[src/rtl/prbs_pkg.sv]
// Shared PRBS31 constants, checker state encoding and the predicted-bit helper.
// Used by the checker, its LFSR core, and the matching generator.
package prbs_pkg;

  localparam int unsigned PRBS_LEN = 31;
  localparam int unsigned TAP_A    = 30;
  localparam int unsigned TAP_B    = 27;
  localparam int unsigned STATE_W  = 2;

  // Encoding 2'd3 is unused; the checker returns it to ST_SEED.
  typedef enum logic [STATE_W-1:0] {
    ST_SEED   = 2'd0,
    ST_VERIFY = 2'd1,
    ST_LOCKED = 2'd2
  } prbs_state_e;

  // Next bit of x^31 + x^28 + 1, where s[0] holds the newest bit.
  function automatic logic prbs_predict(input logic [PRBS_LEN-1:0] s);
    return s[TAP_A] ^ s[TAP_B];
  endfunction

endpackage

[src/rtl/prbs31_lfsr_core.sv]
// PRBS31 shift register with a predicted-bit output.
// Ports:
//   clk        rising-edge clock
//   rst_n      synchronous active-high clear of the register
//   shift_en   shift one bit in at s[0]
//   load_ext   1: shift in ext_bit, 0: shift in the prediction (free-run/flywheel)
//   ext_bit    externally supplied bit
//   pred_c     combinational prediction of the next bit from the current state
//   is_zero_c  combinational flag, register is all zeros
module prbs31_lfsr_core
  import prbs_pkg::*;
(
  input  logic clk,
  input  logic rst_n,
  input  logic shift_en,
  input  logic load_ext,
  input  logic ext_bit,
  output logic pred_c,
  output logic is_zero_c
);

  logic [PRBS_LEN-1:0] s;

  // Shift register; newest bit enters at s[0].
  always_ff @(posedge clk) begin
    if (rst_n) begin
      s <= '0;
    end else if (shift_en) begin
      s <= {s[PRBS_LEN-2:0], (load_ext ? ext_bit : pred_c)};
    end
  end

  assign pred_c    = prbs_predict(s);
  assign is_zero_c = (s == '0);

endmodule

[config.mk]
export PLATFORM = asap7
export DESIGN_NAME = prbs31_lfsr_core
export DESIGN_NICKNAME = d
export VERILOG_FILES = /design/src/rtl/prbs_pkg.sv /design/src/rtl/prbs31_lfsr_core.sv
export SDC_FILE = /design/constraint.sdc
export NUM_CORES = 1
export LEC_CHECK = 0
export ABC_AREA = 1
export BUFFER_PORTS_ARGS = -buffer_cell BUFx4_ASAP7_75t_R
export CORE_MARGIN = 1.5
export CORE_UTILIZATION = 30
export CORNER = BC
export DETAILED_ROUTE_END_ITERATION = 16
export PLACE_DENSITY = 0.53
export SKIP_CTS_REPAIR_TIMING = 1
export SYNTH_ARGS = -nofsm -noshare
export SYNTH_HDL_FRONTEND = slang
export SYNTH_SLANG_ARGS = --single-unit
[constraint.sdc]
# times in ps, capacitances in fF
create_clock -name clk -period 370 [get_ports clk]
set_input_delay 74 -clock clk [delete_from_list [all_inputs] [get_ports clk]]
set_output_delay 74 -clock clk [all_outputs]
set_load 2 [all_outputs]
==> reports/qor.txt <==
status = completed
Post-synth top cells = AO21x1 (31), AOI21x1 (31), DFFHQNx1 (31)
Tmin final = 239.3 ps
CTS tree = done
proportion of layout cells with a drive suffix above 1 = 15.60%
Leakage = 10.67 nW
unrepaired setup endpoints after global routing = false
First-pass DRT Iterations = 2
Fill cells = 293
die area = 124.1 sq um
class of the most critical setup path = flip-flop to primary output
DR vias = 1081
Hold Slack = 34.53 ps
Reg with most FFs = s
Initial Utilization = 31.33%
critical path peak fanout = 4
TritonCTS Buffers = 5
Synth top area share = 45.49%
HP Class = flip-flop to flip-flop
first-pass GRT wire length = 448 um
final period utilization = 64.67%
ys async rst share = 0%
setup_tns = 0 ps
Die Y = 11.14 um
Worst-Margin Slew = 80.54 ps
Post-DRT Antenna Nets = 0
WP data arrival = 165 ps
Crit-path slowest cell = DFFHQNx1
# setup viols final = 0
M2 WL = 122 um
clock root cell = BUFx2
pin count of the biggest net entering global routing = 33
Syn Nets = 142
Post-Route WL = 257 um
Distinct cells, synth = 15
max FFs per register = 31
number of clock sinks = 31
pwr dens = 12440 mW/mm^2
Crit. End Element = primary output
vias in the first global route = 1058
Nets = 145
antenna diode count = 0
PortBufs = 6
M3 wire length = 111 um
maximum VDD drop = 0.001948 V
number of remaining DRC errors = 0
WL M4 = 14 um
clock-pin slew on the worst setup and hold paths = 22 ps
clk_skew = 2.603 ps
die width = 11.14 um
Layout area overhead = 8.362%
wire length per cell = 1.291 um
GRT overflow = 0
row count = 29
Final Power = 268.0 uW
post-synth top area cell = DFFHQNx1
Regs by FF count = s (31)
DP HPWL = 168.2 um
Final Util = 33.95%
drt initial violations = 34
Core ar. = 63.42 sq um
crit path cell chain = NAND2x1 > NOR2x1 > AND2x2 > NAND2x1 > NOR2x1 > BUFx4
Fin. Hold Viols = 0
clock buffer depth = 2
final slew viol count = 0
Yosys Warn Count = 1
post-synthesis sequential area ratio = 45.49%
Post-synth top flop = DFFHQNx1
crit-path max cell delay = 52 ps
gp weighted congestion = 0.4790
Mapped Cells = 137
crit start category = flip-flop
# IOs = 7
Seq cells post-synth = 31
top sig layer = M5
synth top area cells = DFFHQNx1 (45%), AOI21x1 (18%), AO21x1 (14%)
gr usage total = 2.778%
Finished Cell Area = 21.53 sq um
Post-Place Cell Area = 20.79 sq um
Slew headroom = 74.83%
DR vias/cell = 5.432
# H-tree levels = 2
CP required = 296 ps
Fmax = 4179 MHz
Clock Latency Late Sink = 36 ps
Synth Cell Area = 19.87 sq um
Max Cap Viol = 0
syn_area_per_cell = 0.1451 sq um
cell families (layout without fill, tap and decap cells):
family,count (synthesis),count (layout),synth area share (%)
AO/OA/AOI/OAI,63,63,32.36
flip-flops,31,31,45.49
AND/OR/NAND/NOR,30,30,13.57
buffers and inverters,12,16,7.704
XOR/XNOR,1,1,0.8804
layout by cell type, fill, tap and decap left out, drive strengths merged:
cell	synthesis	layout
NOR2	8	8
INV	2	2
AO21	31	31
AOI21	31	31
XOR2	1	1
OA21	1	1
AND2	6	6
NAND3	1	1
BUF	10	14
NAND2	15	15
DFFHQN	31	31
through the flow:
step / cells / worst slack (ps)
global route: 199 / 121.1
floorplan: 137 / 193.1
detailed placement: 191 / 166.9
finish: 199 / 130.7
CTS: 199 / 128.5
global placement: 191 / 168.6
power by group:
part	internal [mW]	switching (mW)	total, mW
sequential	0.135	0.00955	0.144
combinational	0.0180	0.0201	0.0381
clock	0.0431	0.0425	0.0857
worst paths after layout:
check | to | cells past startpoint | slack (ps) | start
worst min register to register | s[3] | 1 | 35 | s[2]
worst max register to register | s[0] | 3 | 259 | s[27]
worst min-delay path | s[3] | 1 | 35 | s[2]
worst max-delay path | is_zero_c | 6 | 131 | s[27]
area by class of cell:
class	instances	area [sq um]	area share (%)
timing repair buffer	6	0.6124	2.844
clock buffer	8	0.7436	3.453
multi-input combinational	94	9.302	43.20
inverter	2	0.1458	0.6770
tap	58	1.691	7.854
sequential	31	9.040	41.98
routing by layer:
metal  vias to the layer above  GRT usage (%)
M5                           0          1.576
M7                           -              0
M1                         467              -
M6                           0              0
M3                          25          4.620
M4                           8          1.169
M2                         581          6.338
critical path: cells and delay by family, from the launching register on:
| family | cells | cell delay, ps |
|---|---|---|
| and+or+nand+nor | 5 | 57 |
| DFF | 1 | 52 |
| buffers and inverters | 1 | 20 |
Power figures use the tool's default switching activity.
